**src/rtl/ext_bus_pkg.sv**
```systemverilog
// Shared types and helpers for the external-bus arbiter.
//   state_e   : arbiter FSM states
//   ARB_RR    : round-robin arbitration mode
//   ARB_FIXED : fixed-priority arbitration mode (index 0 highest)
//   gid_width : width of a master index, never less than 1 bit
package ext_bus_pkg;

  typedef enum logic [1:0] {
    StIdle = 2'd0,
    StBusy = 2'd1,
    StDone = 2'd2
  } state_e;

  localparam int unsigned ARB_RR    = 0;
  localparam int unsigned ARB_FIXED = 1;

  function automatic int unsigned gid_width(input int unsigned n);
    return (n <= 2) ? 1 : $clog2(n);
  endfunction

endpackage

```
**src/rtl/ext_bus_grant.sv**
```systemverilog
// Combinational grant logic for the external-bus arbiter.
//   req_i         : request vector (already masked by the caller)
//   rr_ptr_i      : round-robin start index (unused in fixed-priority mode)
//   grant_o       : one-hot grant, all zero when nothing is requested
//   grant_idx_o   : index of the granted master
//   grant_valid_o : at least one request present
module ext_bus_grant
  import ext_bus_pkg::*;
#(
  parameter int unsigned N_MASTERS = 2,
  parameter int unsigned ARB_MODE  = ARB_RR
) (
  input  logic [N_MASTERS-1:0]                req_i,
  input  logic [gid_width(N_MASTERS)-1:0]     rr_ptr_i,
  output logic [N_MASTERS-1:0]                grant_o,
  output logic [gid_width(N_MASTERS)-1:0]     grant_idx_o,
  output logic                                grant_valid_o
);

  localparam int unsigned GidW = gid_width(N_MASTERS);

  logic [N_MASTERS-1:0] hi_mask;
  logic [N_MASTERS-1:0] req_hi;
  logic [N_MASTERS-1:0] sel;

  // Round-robin search: prefer requesters at or above the pointer, otherwise wrap
  // around to the lowest requester. Fixed priority simply takes the lowest index.
  always_comb begin
    hi_mask = '0;
    for (int i = 0; i < int'(N_MASTERS); i++) begin
      hi_mask[i] = (GidW'(i) >= rr_ptr_i);
    end
    req_hi = req_i & hi_mask;

    if (ARB_MODE == ARB_FIXED) begin
      sel = req_i;
    end else begin
      sel = (|req_hi) ? req_hi : req_i;
    end
  end

  always_comb begin
    grant_idx_o   = '0;
    grant_o       = '0;
    grant_valid_o = |req_i;
    // Descending scan so the lowest set bit of sel is the last write.
    for (int i = int'(N_MASTERS) - 1; i >= 0; i--) begin
      if (sel[i]) begin
        grant_idx_o = GidW'(i);
      end
    end
    for (int i = 0; i < int'(N_MASTERS); i++) begin
      grant_o[i] = grant_valid_o && (grant_idx_o == GidW'(i));
    end
  end

endmodule

```
**src/rtl/ext_bus_arbiter.sv**
```systemverilog
// N-master to 1-slave arbiter for the external-bus bridge protocol.
//   clk_clk / reset_reset_n          : clock, asynchronous active-low reset
//   m_bus_enable, m_rw, m_address,
//   m_byte_enable, m_write_data      : per-master request fields (flattened)
//   m_read_data                      : per-master registered read data
//   m_acknowledge                    : one-cycle completion pulse per master
//   m_irq                            : slave interrupt fanned out to every master
//   s_bus_enable, s_rw, s_address,
//   s_byte_enable, s_write_data      : registered request towards the slave
//   s_read_data, s_acknowledge, s_irq: slave response
//   err_clear / bus_error            : sticky timeout flag and its clear
//   grant_id                         : index of the current or last winner
module ext_bus_arbiter
  import ext_bus_pkg::*;
#(
  parameter int unsigned       N_MASTERS = 2,
  parameter int unsigned       ADDR_W    = 11,
  parameter int unsigned       DATA_W    = 16,
  parameter int unsigned       ARB_MODE  = ARB_RR,
  parameter int unsigned       TIMEOUT   = 255,
  parameter logic [DATA_W-1:0] ERR_DATA  = 16'hDEAD
) (
  input  logic                            clk_clk,
  input  logic                            reset_reset_n,
  input  logic [N_MASTERS-1:0]            m_bus_enable,
  input  logic [N_MASTERS-1:0]            m_rw,
  input  logic [N_MASTERS*ADDR_W-1:0]     m_address,
  input  logic [N_MASTERS*(DATA_W/8)-1:0] m_byte_enable,
  input  logic [N_MASTERS*DATA_W-1:0]     m_write_data,
  output logic [N_MASTERS*DATA_W-1:0]     m_read_data,
  output logic [N_MASTERS-1:0]            m_acknowledge,
  output logic [N_MASTERS-1:0]            m_irq,
  output logic                            s_bus_enable,
  output logic                            s_rw,
  output logic [ADDR_W-1:0]               s_address,
  output logic [DATA_W/8-1:0]             s_byte_enable,
  output logic [DATA_W-1:0]               s_write_data,
  input  logic [DATA_W-1:0]               s_read_data,
  input  logic                            s_acknowledge,
  input  logic                            s_irq,
  input  logic                            err_clear,
  output logic                            bus_error,
  output logic [gid_width(N_MASTERS)-1:0] grant_id
);

  localparam int unsigned BE_W = DATA_W / 8;
  localparam int unsigned GidW = gid_width(N_MASTERS);
  // Counter only needs to reach TIMEOUT-1.
  localparam int unsigned CntW = (TIMEOUT < 2) ? 1 : $clog2(TIMEOUT);

  state_e state_q, state_d;

  logic [GidW-1:0]            win_q;
  logic [GidW-1:0]            rr_ptr_q;
  logic [CntW-1:0]            cnt_q;
  logic                       mask_q;
  logic                       bus_error_q;
  logic                       s_rw_q;
  logic [ADDR_W-1:0]          s_address_q;
  logic [BE_W-1:0]            s_byte_enable_q;
  logic [DATA_W-1:0]          s_write_data_q;
  logic [N_MASTERS*DATA_W-1:0] rdata_q;

  logic [N_MASTERS-1:0] win_onehot;
  logic [N_MASTERS-1:0] req_masked;
  logic [N_MASTERS-1:0] gnt_onehot;
  logic [GidW-1:0]      gnt_idx;
  logic                 gnt_valid;
  logic                 timeout_hit;
  logic                 busy_end;
  logic                 start;

  logic                 sel_rw;
  logic [ADDR_W-1:0]    sel_address;
  logic [BE_W-1:0]      sel_byte_enable;
  logic [DATA_W-1:0]    sel_write_data;

  // ---------------------------------------------------------------------------
  // Request masking and grant
  // ---------------------------------------------------------------------------
  always_comb begin
    win_onehot = '0;
    for (int i = 0; i < int'(N_MASTERS); i++) begin
      win_onehot[i] = (win_q == GidW'(i));
    end
  end

  // The master that just completed may still show bus_enable in the cycle after
  // its ack; hide it for that one cycle so it cannot be re-served by accident.
  // Fixed priority deliberately skips this so the top master keeps the bus.
  always_comb begin
    req_masked = m_bus_enable;
    if (mask_q && (ARB_MODE == ARB_RR)) begin
      req_masked = m_bus_enable & ~win_onehot;
    end
  end

  ext_bus_grant #(
    .N_MASTERS(N_MASTERS),
    .ARB_MODE (ARB_MODE)
  ) u_grant (
    .req_i        (req_masked),
    .rr_ptr_i     (rr_ptr_q),
    .grant_o      (gnt_onehot),
    .grant_idx_o  (gnt_idx),
    .grant_valid_o(gnt_valid)
  );

  // One-hot AND-OR mux of the winner's request fields.
  always_comb begin
    sel_rw          = 1'b0;
    sel_address     = '0;
    sel_byte_enable = '0;
    sel_write_data  = '0;
    for (int i = 0; i < int'(N_MASTERS); i++) begin
      if (gnt_onehot[i]) begin
        sel_rw          |= m_rw[i];
        sel_address     |= m_address[i*ADDR_W +: ADDR_W];
        sel_byte_enable |= m_byte_enable[i*BE_W +: BE_W];
        sel_write_data  |= m_write_data[i*DATA_W +: DATA_W];
      end
    end
  end

  assign timeout_hit = (TIMEOUT != 0) && (cnt_q == CntW'(TIMEOUT - 1));
  assign start       = (state_q == StIdle) && gnt_valid;
  assign busy_end    = (state_q == StBusy) && (s_acknowledge || timeout_hit);

  // ---------------------------------------------------------------------------
  // FSM: state register / next state / outputs
  // ---------------------------------------------------------------------------
  always_ff @(posedge clk_clk or negedge reset_reset_n) begin
    if (!reset_reset_n) begin
      state_q <= StIdle;
    end else begin
      state_q <= state_d;
    end
  end

  always_comb begin
    state_d = state_q;
    unique case (state_q)
      StIdle:  if (gnt_valid) state_d = StBusy;
      StBusy:  if (s_acknowledge || timeout_hit) state_d = StDone;
      StDone:  state_d = StIdle;
      default: state_d = StIdle;
    endcase
  end

  always_comb begin
    s_bus_enable  = 1'b0;
    m_acknowledge = '0;
    unique case (state_q)
      StBusy:  s_bus_enable  = 1'b1;
      StDone:  m_acknowledge = win_onehot;
      default: ;
    endcase
  end

  // ---------------------------------------------------------------------------
  // Datapath registers
  // ---------------------------------------------------------------------------
  always_ff @(posedge clk_clk or negedge reset_reset_n) begin
    if (!reset_reset_n) begin
      win_q           <= '0;
      s_rw_q          <= 1'b0;
      s_address_q     <= '0;
      s_byte_enable_q <= '0;
      s_write_data_q  <= '0;
    end else if (start) begin
      win_q           <= gnt_idx;
      s_rw_q          <= sel_rw;
      s_address_q     <= sel_address;
      s_byte_enable_q <= sel_byte_enable;
      s_write_data_q  <= sel_write_data;
    end
  end

  always_ff @(posedge clk_clk or negedge reset_reset_n) begin
    if (!reset_reset_n) begin
      cnt_q <= '0;
    end else if (start) begin
      cnt_q <= '0;
    end else if (state_q == StBusy) begin
      cnt_q <= cnt_q + CntW'(1);
    end
  end

  always_ff @(posedge clk_clk or negedge reset_reset_n) begin
    if (!reset_reset_n) begin
      mask_q   <= 1'b0;
      rr_ptr_q <= '0;
    end else begin
      mask_q <= (state_q == StDone);
      if ((state_q == StDone) && (ARB_MODE == ARB_RR)) begin
        rr_ptr_q <= (win_q == GidW'(N_MASTERS - 1)) ? '0 : win_q + GidW'(1);
      end
    end
  end

  // Read data is captured on writes too; an ack in the terminal-count cycle
  // still delivers real data.
  always_ff @(posedge clk_clk or negedge reset_reset_n) begin
    if (!reset_reset_n) begin
      rdata_q <= '0;
    end else if (busy_end) begin
      for (int i = 0; i < int'(N_MASTERS); i++) begin
        if (win_onehot[i]) begin
          rdata_q[i*DATA_W +: DATA_W] <= s_acknowledge ? s_read_data : ERR_DATA;
        end
      end
    end
  end

  // Set has priority over clear.
  always_ff @(posedge clk_clk or negedge reset_reset_n) begin
    if (!reset_reset_n) begin
      bus_error_q <= 1'b0;
    end else if (busy_end && !s_acknowledge) begin
      bus_error_q <= 1'b1;
    end else if (err_clear) begin
      bus_error_q <= 1'b0;
    end
  end

  // ---------------------------------------------------------------------------
  // Outputs
  // ---------------------------------------------------------------------------
  assign s_rw          = s_rw_q;
  assign s_address     = s_address_q;
  assign s_byte_enable = s_byte_enable_q;
  assign s_write_data  = s_write_data_q;
  assign m_read_data   = rdata_q;
  assign bus_error     = bus_error_q;
  assign grant_id      = win_q;
  // Gated so every output reads zero while reset is held.
  assign m_irq         = reset_reset_n ? {N_MASTERS{s_irq}} : '0;

endmodule

```
**config.mk**
```make
export PLATFORM = ihp-sg13g2
export DESIGN_NAME = ext_bus_arbiter
export DESIGN_NICKNAME = d
export VERILOG_FILES = /design/src/rtl/ext_bus_pkg.sv /design/src/rtl/ext_bus_grant.sv /design/src/rtl/ext_bus_arbiter.sv
export SDC_FILE = /design/constraint.sdc
export NUM_CORES = 1
export LEC_CHECK = 0
export BUFFER_PORTS_ARGS = -buffer_cell sg13g2_buf_2
export CAP_MARGIN = 20
export CORE_MARGIN = 20
export CORE_UTILIZATION = 49
export CTS_BUF_LIST = sg13g2_buf_4 sg13g2_buf_8 sg13g2_buf_16
export DETAILED_ROUTE_END_ITERATION = 7
export HOLD_SLACK_MARGIN = 0.05
export MAX_ROUTING_LAYER = Metal4
export PLACE_DENSITY = 0.89
export SYNTH_ARGS = -nofsm -noshare
export SYNTH_HDL_FRONTEND = slang
export SYNTH_HIERARCHICAL = 1
export SYNTH_SLANG_ARGS = --single-unit
```
**constraint.sdc**
```tcl
create_clock -name clk_clk -period 1.4 [get_ports clk_clk]
set_input_delay 0.14 -clock clk_clk [delete_from_list [all_inputs] [get_ports clk_clk]]
set_output_delay 0.14 -clock clk_clk [all_outputs]
set_load 0.1 [all_outputs]
```
==> results.rst, run 1 <==
.. list-table::
   :header-rows: 1

   * - Metric
     - Value
   * - Nets
     - 697
   * - Achievable clock frequency
     - 738 MHz
   * - Placeable core region
     - 11800 µm²
   * - Pin count of the biggest net entering global routing
     - 17
   * - Run status
     - complete, but fails checks
   * - Setup TNS Final
     - 0 ns
   * - Required @ worst endpoint
     - 1.74 ns
   * - Insertion delay of the later-clocked pin in the worst-skew pair
     - 0.46 ns
   * - Total number of tap cells
     - 0
   * - Worst-case headroom to the max-slew limit
     - 87.0%
   * - Post-Synthesis Net Count
     - 416
   * - Hold Crit Class
     - input port to flip-flop
   * - Post-layout minimum cycle time
     - 1.36 ns
   * - Arrival time of data at the critical path endpoint
     - 1.69 ns
   * - Reg2Reg Launch Point
     - cnt_q[2]$_DFFE_PN0P_
   * - Clock buffer count from CTS
     - 17
   * - Synthesized flop and latch total
     - 76
   * - Post-route Metal2 wirelength
     - 11700 µm
   * - Buffer levels on the longest clock path
     - 2
   * - Number of slew-limit violations in the final report
     - 0
   * - Critical path launch point type
     - flip-flop
   * - Hold path startpoint
     - m_bus_enable[1]
   * - Sequential cell area fraction in the yosys report
     - 60.8%
   * - DRC violations left
     - 0
   * - Internal power contribution
     - 7.28 mW
   * - Share of the clock period used by the worst path after layout
     - 96.8%
   * - Hold depth
     - 5
   * - Metal4 wire length
     - 2660 µm
   * - R2R setup slack
     - 0.04 ns
   * - Floorplan die height
     - 152 µm
   * - Avg Synthesized Cell Area
     - 18.4 µm²
   * - Filler Cell Count
     - 360
   * - CP Max Fanout
     - 5
   * - Syn. warnings
     - 4
   * - CTS tree
     - done
   * - Maxcap violations
     - 0
   * - Critical path class
     - flip-flop to flip-flop
   * - Seq pwr share
     - 36.2%
   * - Initial standard-cell utilization of the core
     - 52.0%
   * - Number of placed instances, taps included
     - 507
   * - Tot GR Track Use
     - 17.1%
   * - Synthesized instance count
     - 333
   * - IO Port Bufs
     - 151
   * - First-pass GRT wire length
     - 31100 µm
   * - Capture endpoint of the worst hold path
     - grant_id$_DFFE_PN0P_
   * - Starting DRC count in detailed routing
     - 430
   * - Static leakage
     - 233 nW
   * - Deepest level of the CTS H-tree
     - 4
   * - Metal3 layer wire length in the routed design
     - 6740 µm
   * - Ant diodes
     - 0
   * - Synth-to-layout area growth
     - 62.4%
   * - Finished Core Util
     - 84.4%
   * - Critical register-to-register path endpoint
     - bus_error$_DFFE_PN0P_
   * - Netlist Area Pre-Place
     - 6130 µm²
   * - Synth top area share
     - 60.8%
   * - Drt via density
     - 6.55
   * - Drt wl/cell
     - 33.7 µm
   * - Detail Route Antenna Nets
     - 0
   * - Total power density per cell area
     - 1280 nW/µm²
   * - Failing checks
     - max-fanout violations
   * - Net switching power
     - 5.46 mW
   * - Cell Count, Final, Fillers Out
     - 627
   * - Clock Sink Count
     - 76
   * - Pins over their fanout limit
     - 1
   * - Clock Skews
     - 0.00727 ns
   * - Boundary Pins
     - 152
   * - Clock transition at path regs
     - 0.04 ns
   * - Root Buffer Master
     - buf_4
   * - Main area contributors after synthesis
     - dfrbpq_1 (61%), a22oi_1 (9.2%), a21oi_1 (4.7%), nor2_1 (4.3%), inv_1 (3.7%)
   * - Clock share of power
     - 20.0%
   * - Synth cell types
     - 29
   * - Hold_ws
     - 0.147 ns
   * - Pin slew with the least headroom to its limit
     - 0.326 ns
   * - Count of vias placed by the detailed router
     - 4108
   * - Most area-hungry cell type in the Yosys netlist
     - dfrbpq_1
   * - Final hold violation count
     - 0
   * - Worst Setup End Kind
     - flip-flop
   * - First-pass iteration count of the detailed router
     - 5
   * - Switching fraction of total power
     - 42.8%
   * - Combinational share of power
     - 43.9%
   * - Maximum resistive drop on vdd
     - 15.1 mV
   * - Routability congestion estimate from global placement
     - 0.715
   * - Fraction of final layout cells sized beyond drive strength 1
     - 30.9%
   * - Antenna violations before repair
     - 0
   * - Row count
     - 28
   * - Die boundary width
     - 152 µm
   * - Half-perimeter wire length after placement
     - 12300 µm
   * - Setup-violating endpoint count in the final report
     - 0
   * - Number of cell instances on the worst register-to-register path
     - 5
   * - Overall die area
     - 23100 µm²
   * - Total power draw
     - 12.7 mW
   * - Total congestion overflow after global routing
     - 0
   * - Overall routed net length
     - 21100 µm
   * - Vias in the first global route
     - 3921
## what timing repair did
item,CTS,global route
hold buffers,80,0
gates resized for setup,3,9
endpoints found under the setup margin,1,27
setup buffers,0,8
endpoints found under the hold margin,69,0
pin swaps,0,2
## power groups by stage
stage	clock network, mW	logic (mW)	registers [mW]
finish	2.54	5.59	4.61
global route	2.67	5.80	4.65
CTS	2.55	5.37	4.55
detailed placement	0	5.17	4.57
global placement	0	5.06	4.54
floorplan	0	1.13	7.40
## per-stage QoR
step                      worst slack, ns  instance area, µm²
after global placement              0.158                7700
after detailed placement           0.0985                7700
after CTS                          0.0325                9840
after global routing              -0.0170                9950
final                              0.0448                9950
after floorplan                  -0.00841                6130
## critical path, stage by stage (launching register included)
cell and delay, ns:
dfrbpq_1 0.22, and2_2 0.16, and4_2 0.24, nand3_1 0.14, o21ai_1 0.08, dlygate4sd3_1 0.40
## area by class of cell
| type | count | area [µm²] | share of cell area (%) |
|---|---|---|---|
| clock inverters | 15 | 81.6 | 0.821 |
| multi-input cells | 190 | 1890 | 19.0 |
| inverters | 43 | 240 | 2.41 |
| repair buffers | 286 | 3270 | 32.9 |
| clock buffers | 17 | 740 | 7.44 |
| flip-flops and latches | 76 | 3720 | 37.4 |
## sequential cells by signal, indices dropped and copies added, names as in the netlist
signal and cells:
grant_id 1, cnt_q 8, m_read_data 32, s_address 11, s_byte_enable 2, s_write_data 16, bus_error 1, s_rw 1
mask_q 1, state_q 2, rr_ptr_q 1
## cells in the mapped netlist, drive strengths merged
master,count
a21oi,32
dfrbpq,76
a22oi,52
o21ai,9
nor3,4
xor2,3
nor2,36
inv,43
or2,2
a21o,12
mux2,2
nand3b,2
and2,18
nand2b,4
and4,1
and3,2
nor2b,1
nand4,3
buf,24
nand3,3
nand2,4
## cell usage in the layout (no fill, tap or decap), types with 4 or more instances in the layout
cell,instances
a21o_1,12
a21oi_1,31
a22oi_1,52
and2_1,16
buf_1,41
buf_16,18
buf_2,155
buf_8,6
dfrbpq_1,75
dlygate4sd3_1,80
inv_1,57
nand2_1,4
nor2_1,35
o21ai_1,9
## per-layer routing
| layer | share of wire, % | GRT usage [%] |
|---|---|---|
| Metal2 | 55 | 36.2 |
| Metal3 | 32 | 13.3 |
| Metal4 | 13 | 3.05 |
| Metal5 | 0 | - |
## worst max-delay path by stage
| stage | from | end | slack, ns | depth (start not counted) |
|---|---|---|---|---|
| final | cnt_q[2]$_DFFE_PN0P_ | bus_error$_DFFE_PN0P_ | 0.04 | 5 |
| after global placement | cnt_q[2]$_DFFE_PN0P_ | m_read_data[31]$_DFFE_PN0P_ | 0.16 | 5 |
| after floorplan | grant_id$_DFFE_PN0P_ | s_address[3]$_DFFE_PN0P_ | -0.008 | 9 |
| after detailed placement | cnt_q[2]$_DFFE_PN0P_ | m_read_data[10]$_DFFE_PN0P_ | 0.1 | 5 |
| after CTS | state_q[0]$_DFFE_PN0P_ | m_acknowledge[1] | 0.03 | 4 |
| after global routing | cnt_q[1]$_DFFE_PN0P_ | bus_error$_DFFE_PN0P_ | -0.02 | 5 |
## kinds of logic after synthesis
| logic type | count (synthesis) | synth area share (%) |
|---|---|---|
| compound gates | 105 | 17.8 |
| simple gates | 80 | 11.5 |
| flops | 76 | 60.8 |
| buf+inv | 67 | 8.62 |
| xor+xnor | 3 | 0.711 |
| mux | 2 | 0.592 |
No activity file was read; power rests on OpenSTA's default activity.
==> inputs of run 2 (changes only) <==
--- a/config.mk
+++ b/config.mk
@@ -7,6 +7,7 @@
 export LEC_CHECK = 0
 export BUFFER_PORTS_ARGS = -buffer_cell sg13g2_buf_2
 export CAP_MARGIN = 20
+export CORE_ASPECT_RATIO = 0.6
 export CORE_MARGIN = 20
 export CORE_UTILIZATION = 49
 export CTS_BUF_LIST = sg13g2_buf_4 sg13g2_buf_8 sg13g2_buf_16
==> results.rst, run 2 (same netlist as run 1, synthesis figures left out) <==
.. list-table::
   :header-rows: 1

   * - Metric
     - Value
   * - Run status
     - complete, but fails checks (unchanged)
   * - Failing checks
     - max-fanout violations (unchanged)
   * - Pin count of the biggest net entering global routing
     - 17 (unchanged)
   * - Reg2Reg Launch Point
     - grant_id$_DFFE_PN0P_ (was cnt_q[2]$_DFFE_PN0P_)
   * - Metal4 wire length
     - 243 µm (was 2660 µm)
   * - Clock transition at path regs
     - 0.03 ns (was 0.04 ns)
   * - Hold Crit Class
     - input port to flip-flop (unchanged)
   * - Depth of the critical timing path with buffers and inverters included
     - 10 (was 5)
   * - CP Max Fanout
     - 8 (was 5)
   * - Pins over their fanout limit
     - 1 (unchanged)
   * - Top delay family on crit path
     - simple AND/OR/NAND/NOR gates (unchanged)
   * - Required @ worst endpoint
     - 1.56 ns (was 1.74 ns)
   * - R2R setup slack
     - 0.12 ns (was 0.04 ns)
   * - Count of vias placed by the detailed router
     - 3095 (was 4108)
   * - Ant diodes
     - 0 (unchanged)
   * - Maximum resistive drop on vdd
     - 16.5 mV (was 15.1 mV)
   * - Most frequent cells in the layout
     - buf_2 (163), dfrbpq_1 (75), a22oi_1 (52) (was buf_2 (155), dlygate4sd3_1 (80), dfrbpq_1 (75))
   * - Metal3 layer wire length in the routed design
     - 6150 µm (was 6740 µm)
   * - Number of slew-limit violations in the final report
     - 0 (unchanged)
   * - First-pass GRT wire length
     - 23700 µm (was 31100 µm)
   * - Critical path launch point type
     - flip-flop (unchanged)
   * - Floorplan die height
     - 127 µm (was 152 µm)
   * - Antenna violations before repair
     - 0 (unchanged)
   * - Critical path class
     - flip-flop to flip-flop (unchanged)
   * - Number of placed instances, taps included
     - 505 (was 507)
   * - Cells along the critical path
     - nand2b_1, and2_1, or2_1, inv_1, nor3_2, buf_8, buf_2, buf_2, nor2_1, a21oi_1 (was and2_2, and4_2, nand3_1, o21ai_1, dlygate4sd3_1)
   * - WP buf/inv
     - 4 (was 1)
   * - Origin of the worst setup path
     - grant_id$_DFFE_PN0P_ (was cnt_q[2]$_DFFE_PN0P_)
   * - Clock Skews
     - 0.00986 ns (was 0.00727 ns)
   * - Post-route Metal2 wirelength
     - 9060 µm (was 11700 µm)
   * - Row count
     - 22 (was 28)
   * - Slowest stage delay, CP
     - 0.21 ns (was 0.40 ns)
   * - Worst setup endpoint
     - s_write_data[1]$_DFFE_PN0P_ (was bus_error$_DFFE_PN0P_)
   * - Routability congestion estimate from global placement
     - 0.684 (was 0.715)
   * - Drt wl/cell
     - 28.9 µm (was 33.7 µm)
   * - Deepest level of the CTS H-tree
     - 4 (unchanged)
   * - Drt via density
     - 5.80 (was 6.55)
   * - Fraction of final layout cells sized beyond drive strength 1
     - 36.1% (was 30.9%)
   * - Slowest cell on the critical path
     - dfrbpq_2 (was dlygate4sd3_1)
   * - Arrival time of data at the critical path endpoint
     - 1.44 ns (was 1.69 ns)
   * - Setup repair after global routing missed its margin
     - no
   * - Post-Layout Inst Area
     - 8500 µm² (was 9950 µm²)
   * - Vias in the first global route
     - 3326 (was 3921)
   * - DRC violations left
     - 0 (unchanged)
   * - Share of the clock period used by the worst path after layout
     - 91.3% (was 96.8%)
   * - Critical register-to-register path endpoint
     - s_write_data[1]$_DFFE_PN0P_ (was bus_error$_DFFE_PN0P_)
   * - First-pass iteration count of the detailed router
     - 4 (was 5)
   * - Synth-to-layout area growth
     - 38.7% (was 62.4%)
   * - Most frequent standard cell in the layout excluding fill and tap cells
     - buf_2 (unchanged)
   * - Post-placement cell area
     - 7590 µm² (was 7700 µm²)
   * - IO Port Bufs
     - 151 (unchanged)
   * - Most frequent CP cell
     - buf_2
   * - Filler Cell Count
     - 520 (was 360)
   * - Total congestion overflow after global routing
     - 0 (unchanged)
   * - Insertion delay of the later-clocked pin in the worst-skew pair
     - 0.29 ns (was 0.46 ns)
   * - Cell Count, Final, Fillers Out
     - 534 (was 627)
   * - Overall die area
     - 23300 µm² (was 23100 µm²)
   * - Placeable core region
     - 12000 µm² (was 11800 µm²)
   * - Half-perimeter wire length after placement
     - 12200 µm (was 12300 µm)
   * - Buffer levels on the longest clock path
     - 2 (unchanged)
   * - Die boundary width
     - 184 µm (was 152 µm)
   * - Worst Setup End Kind
     - flip-flop (unchanged)
   * - Tot GR Track Use
     - 12.5% (was 17.1%)
   * - Boundary Pins
     - 152 (unchanged)
   * - Clock buffer count from CTS
     - 17 (unchanged)
   * - Static leakage
     - 295 nW (was 233 nW)
   * - CTS tree
     - done (unchanged)
   * - Initial standard-cell utilization of the core
     - 51.2% (was 52.0%)
   * - Final hold violation count
     - 0 (unchanged)
   * - Area of the multi-input gates
     - 1890 µm² (about the same)
   * - Nets
     - 615 (was 697)
   * - Pin slew with the least headroom to its limit
     - 0.254 ns (was 0.326 ns)
   * - Clock Sink Count
     - 76 (unchanged)
   * - Post-layout minimum cycle time
     - 1.28 ns (was 1.36 ns)
   * - Post-CTS setup buffers
     - 0 (unchanged)
   * - Overall routed net length
     - 15500 µm (was 21100 µm)
   * - Total number of tap cells
     - 0 (unchanged)
   * - Worst-case headroom to the max-slew limit
     - 89.9% (was 87.0%)
   * - Achievable clock frequency
     - 782 MHz (was 738 MHz)
   * - Root Buffer Master
     - buf_8 (was buf_4)
   * - Number of flip-flops in the largest register
     - 32 (unchanged)
   * - Total power draw
     - 12.1 mW (was 12.7 mW)
   * - Number of cell instances on the worst register-to-register path
     - 10 (was 5)
   * - Area occupied by registers
     - 3720 µm² (unchanged)
   * - Maxcap violations
     - 0 (unchanged)
   * - Total power density per cell area
     - 1430 nW/µm² (was 1280 nW/µm²)
   * - Detail Route Antenna Nets
     - 0 (unchanged)
   * - Starting DRC count in detailed routing
     - 153 (was 430)
   * - Setup-violating endpoint count in the final report
     - 0 (unchanged)
run 2: worst register-to-register path, stage by stage (launching register included):
cell	delay, ns
dfrbpq_2	0.21
nand2b_1	0.10
and2_1	0.13
or2_1	0.11
inv_1	0.06
nor3_2	0.11
buf_8	0.11
buf_2	0.11
buf_2	0.11
nor2_1	0.04
a21oi_1	0.06
run 2: stage by stage:
step	TNS, ns	utilization (%)	setup slack [ns]	hold WS [ns]
2_1_floorplan	-0.221	-	-0.00841	0.221
3_3_place_gp	0	63.4	0.228	0.273
3_5_place_dp	0	63.4	0.154	0.277
4_1_cts	0	70.9	0.0939	0.0525
5_1_grt	0	71.0	0.00253	0.0549
6_report	0	71.0	0.122	0.0590
run 2: final cells by class:
| cell class | count | share of cell area, % |
|---|---|---|
| inverter | 43 | 2.82 |
| clock buffer | 17 | 8.82 |
| sequential | 76 | 43.8 |
| multi-input combinational | 190 | 22.2 |
| clock inverter | 4 | 0.256 |
| timing repair buffer | 204 | 22.1 |
run 2: how the worst min path moves through the flow:
stage	from	end	slack, ns	cells after the start
final	s_read_data[7]	m_read_data[7]$_DFFE_PN0P_	0.06	3
after floorplan	err_clear	bus_error$_DFFE_PN0P_	0.22	1
after CTS	s_read_data[7]	m_read_data[7]$_DFFE_PN0P_	0.05	3
after global routing	m_write_data[30]	s_write_data[14]$_DFFE_PN0P_	0.05	3
after global placement	m_read_data[3]$_DFFE_PN0P_	m_read_data[3]$_DFFE_PN0P_	0.27	2
after detailed placement	m_read_data[10]$_DFFE_PN0P_	m_read_data[10]$_DFFE_PN0P_	0.28	2
run 2: metal layers:
metal	GRT usage [%]	vias to the layer above	part of all wire [%]
Metal5	-	-	0
Metal4	0	0	1.6
Metal1	-	1594	-
Metal2	24.2	1449	59
Metal3	13.2	52	40
run 2: timing repair:
action                                  4_1_cts  5_1_grt
endpoints found under the hold margin        12        0
hold buffers                                  8        0
gates resized for setup                       0        3
endpoints found under the setup margin        0        8
run 2: where the power goes:
group | internal (mW) | switching (mW)
Combinational | 1.11 | 4.06
Clock | 1.71 | 0.690
Sequential | 4.21 | 0.346
Total | 7.04 | 5.10
==> inputs of run 3 (changes only) <==
--- a/config.mk
+++ b/config.mk
@@ -8,13 +8,13 @@
 export BUFFER_PORTS_ARGS = -buffer_cell sg13g2_buf_2
 export CAP_MARGIN = 20
 export CORE_ASPECT_RATIO = 0.6
-export CORE_MARGIN = 20
 export CORE_UTILIZATION = 49
 export CTS_BUF_LIST = sg13g2_buf_4 sg13g2_buf_8 sg13g2_buf_16
 export DETAILED_ROUTE_END_ITERATION = 7
 export HOLD_SLACK_MARGIN = 0.05
 export MAX_ROUTING_LAYER = Metal4
 export PLACE_DENSITY = 0.89
+export REMOVE_ABC_BUFFERS = 1
 export SYNTH_ARGS = -nofsm -noshare
 export SYNTH_HDL_FRONTEND = slang
 export SYNTH_HIERARCHICAL = 1
==> results.rst, run 3 (same netlist as run 1, synthesis figures left out) <==
.. list-table::
   :header-rows: 1

   * - Metric
     - Value
   * - Slowest stage delay, CP
     - 0.23 ns (was 0.21 ns)
   * - Drt wl/cell
     - 27.3 µm (was 28.9 µm)
   * - Floorplan die height
     - 122 µm (was 127 µm)
   * - Run status
     - complete, but fails checks (unchanged)
   * - Share of the clock period used by the worst path after layout
     - 92.5% (was 91.3%)
   * - Deepest level of the CTS H-tree
     - 4 (unchanged)
   * - Final hold violation count
     - 0 (unchanged)
   * - Number of flip-flops in the largest register
     - 32 (unchanged)
   * - DRC violations left
     - 0 (unchanged)
   * - Clock Sink Count
     - 76 (unchanged)
   * - First-pass GRT wire length
     - 22400 µm (was 23700 µm)
   * - Failing checks
     - max-fanout violations (unchanged)
   * - Achievable clock frequency
     - 772 MHz (was 782 MHz)
   * - Clock buffer count from CTS
     - 17 (unchanged)
   * - Total power draw
     - 12.1 mW (about the same)
   * - Cells along the critical path
     - nand2b_2, inv_4, buf_1, buf_4 (was nand2b_1, and2_1, or2_1, inv_1, nor3_2, buf_8, buf_2, buf_2, nor2_1, a21oi_1)
   * - Buffer levels on the longest clock path
     - 2 (unchanged)
   * - Arrival time of data at the critical path endpoint
     - 1.15 ns (was 1.44 ns)
   * - Total number of tap cells
     - 0 (unchanged)
   * - Antenna violations before repair
     - 0 (unchanged)
   * - Setup-violating endpoint count in the final report
     - 0 (unchanged)
   * - Number of cell instances on the worst register-to-register path
     - 5 (was 10)
   * - Origin of the worst setup path
     - state_q[1]$_DFFE_PN0P_ (was grant_id$_DFFE_PN0P_)
   * - Overall routed net length
     - 14800 µm (was 15500 µm)
   * - Total congestion overflow after global routing
     - 0 (unchanged)
   * - Filler Cell Count
     - 549 (was 520)
   * - Worst-case headroom to the max-slew limit
     - 86.6% (was 89.9%)
   * - Static leakage
     - 285 nW (was 295 nW)
   * - Hold Crit Class
     - input port to flip-flop (unchanged)
   * - Ant diodes
     - 0 (unchanged)
   * - Setup TNS Final
     - 0 ns (unchanged)
   * - Slowest cell on the critical path
     - dfrbpq_1 (was dfrbpq_2)
   * - First-pass iteration count of the detailed router
     - 4 (unchanged)
   * - Row count
     - 22 (unchanged)
   * - Count of vias placed by the detailed router
     - 3079 (was 3095)
   * - Drt via density
     - 5.70 (was 5.80)
   * - Pin slew with the least headroom to its limit
     - 0.336 ns (was 0.254 ns)
   * - Setup repair after global routing missed its margin
     - no (unchanged)
   * - Initial standard-cell utilization of the core
     - 51.2% (unchanged)
   * - Insertion delay of the later-clocked pin in the worst-skew pair
     - 0.29 ns (about the same)
   * - Overall die area
     - 21800 µm² (was 23300 µm²)
   * - Starting DRC count in detailed routing
     - 108 (was 153)
   * - Half-perimeter wire length after placement
     - 12000 µm (was 12200 µm)
   * - Reg2Reg Launch Point
     - cnt_q[1]$_DFFE_PN0P_ (was grant_id$_DFFE_PN0P_)
   * - Synth-to-layout area growth
     - 39.6% (was 38.7%)
   * - CP Max Fanout
     - 8 (unchanged)
   * - Required @ worst endpoint
     - 1.26 ns (was 1.56 ns)
   * - Worst setup endpoint
     - s_bus_enable (was s_write_data[1]$_DFFE_PN0P_)
   * - Nets
     - 621 (was 615)
   * - IO Port Bufs
     - 151 (unchanged)
   * - Boundary Pins
     - 152 (unchanged)
   * - Vias in the first global route
     - 3321 (was 3326)
   * - Maxcap violations
     - 0 (unchanged)
   * - Maximum resistive drop on vdd
     - 17.4 mV (was 16.5 mV)
   * - Post-CTS setup buffers
     - 0 (unchanged)
   * - Critical register-to-register path endpoint
     - m_read_data[8]$_DFFE_PN0P_ (was s_write_data[1]$_DFFE_PN0P_)
   * - CTS tree
     - done (unchanged)
   * - Routability congestion estimate from global placement
     - 0.742 (was 0.684)
   * - Root Buffer Master
     - buf_8 (unchanged)
   * - Die boundary width
     - 179 µm (was 184 µm)
   * - Total power density per cell area
     - 1420 nW/µm² (was 1430 nW/µm²)
   * - Pins over their fanout limit
     - 1 (unchanged)
   * - Worst Setup End Kind
     - output pin (was flip-flop)
   * - Pin count of the biggest net entering global routing
     - 17 (unchanged)
   * - Number of slew-limit violations in the final report
     - 0 (unchanged)
   * - Fraction of final layout cells sized beyond drive strength 1
     - 34.3% (was 36.1%)
   * - R2R setup slack
     - 0.13 ns (was 0.12 ns)
   * - Most frequent standard cell in the layout excluding fill and tap cells
     - buf_2 (unchanged)
   * - Tot GR Track Use
     - 12.7% (was 12.5%)
   * - Most frequent cells in the layout
     - buf_2 (159), dfrbpq_1 (76), a22oi_1 (52) (was buf_2 (163), dfrbpq_1 (75), a22oi_1 (52))
   * - Placeable core region
     - 12000 µm² (unchanged)
   * - Critical path class
     - flip-flop to output pin (was flip-flop to flip-flop)
   * - Detail Route Antenna Nets
     - 0 (unchanged)
   * - Critical path launch point type
     - flip-flop (unchanged)
   * - Clock Skews
     - 0.00400 ns (was 0.00986 ns)
   * - Post-layout minimum cycle time
     - 1.29 ns (was 1.28 ns)
   * - Clock transition at path regs
     - 0.03 ns (about the same)
## run 3: metal layers
metal   track usage (%)  vias up  wire, µm
Metal1                -     1616         -
Metal2             22.2     1431      7870
Metal3             15.3       32      6710
Metal4                0        0       185
Metal5                -        -         0
## run 3: repair_timing
item                       in CTS  in global routing
setup endpoints to repair       0                  8
hold buffers                   12                  0
resized for setup               0                  2
hold endpoints to repair       22                  0
## run 3: layout make-up
class	count	area [µm²]	share of cell area [%]
clock buffer	17	749	8.76
clock inverter	4	21.8	0.255
inverter	43	240	2.80
multi-input combinational	190	1880	21.9
sequential	76	3720	43.5
timing repair buffer	210	1950	22.7
## run 3: critical path, delay by kind of cell (launching register included)
family | cells | cell delay [ns]
flops | 1 | 0.23
buf+inv | 3 | 0.42
simple gates | 1 | 0.20
## run 3: per-stage QoR
step           instance area, µm²  std cells  setup slack (ns)  utilization (%)  hold slack (ns)
6_report                     8550        540             0.105             71.4           0.0764
5_1_grt                      8550        540            0.0113             71.4           0.0589
4_1_cts                      8550        540            0.0551             71.4           0.0585
3_5_place_dp                 7580        507             0.104             63.3            0.276
3_3_place_gp                 7580        507             0.183             63.3            0.272
2_1_floorplan                5840        309            -0.879                -            0.221
## run 3: report_power, final
part	switching, mW	total [mW]	internal, mW
combinational	4.05	5.15	1.10
clock	0.681	2.39	1.71
sequential	0.347	4.56	4.21
total	5.08	12.1	7.03
## run 3: worst min-delay path by stage
| stage | from | to | slack, ns | depth (start not counted) |
|---|---|---|---|---|
| finish | m_byte_enable[2] | s_byte_enable[0]$_DFFE_PN0P_ | 0.08 | 3 |
| detailed placement | m_read_data[7]$_DFFE_PN0P_ | m_read_data[7]$_DFFE_PN0P_ | 0.28 | 2 |
| floorplan | err_clear | bus_error$_DFFE_PN0P_ | 0.22 | 1 |
| global placement | m_read_data[26]$_DFFE_PN0P_ | m_read_data[26]$_DFFE_PN0P_ | 0.27 | 2 |
| CTS | m_write_data[16] | s_write_data[0]$_DFFE_PN0P_ | 0.06 | 3 |
| global route | m_write_data[16] | s_write_data[0]$_DFFE_PN0P_ | 0.06 | 3 |
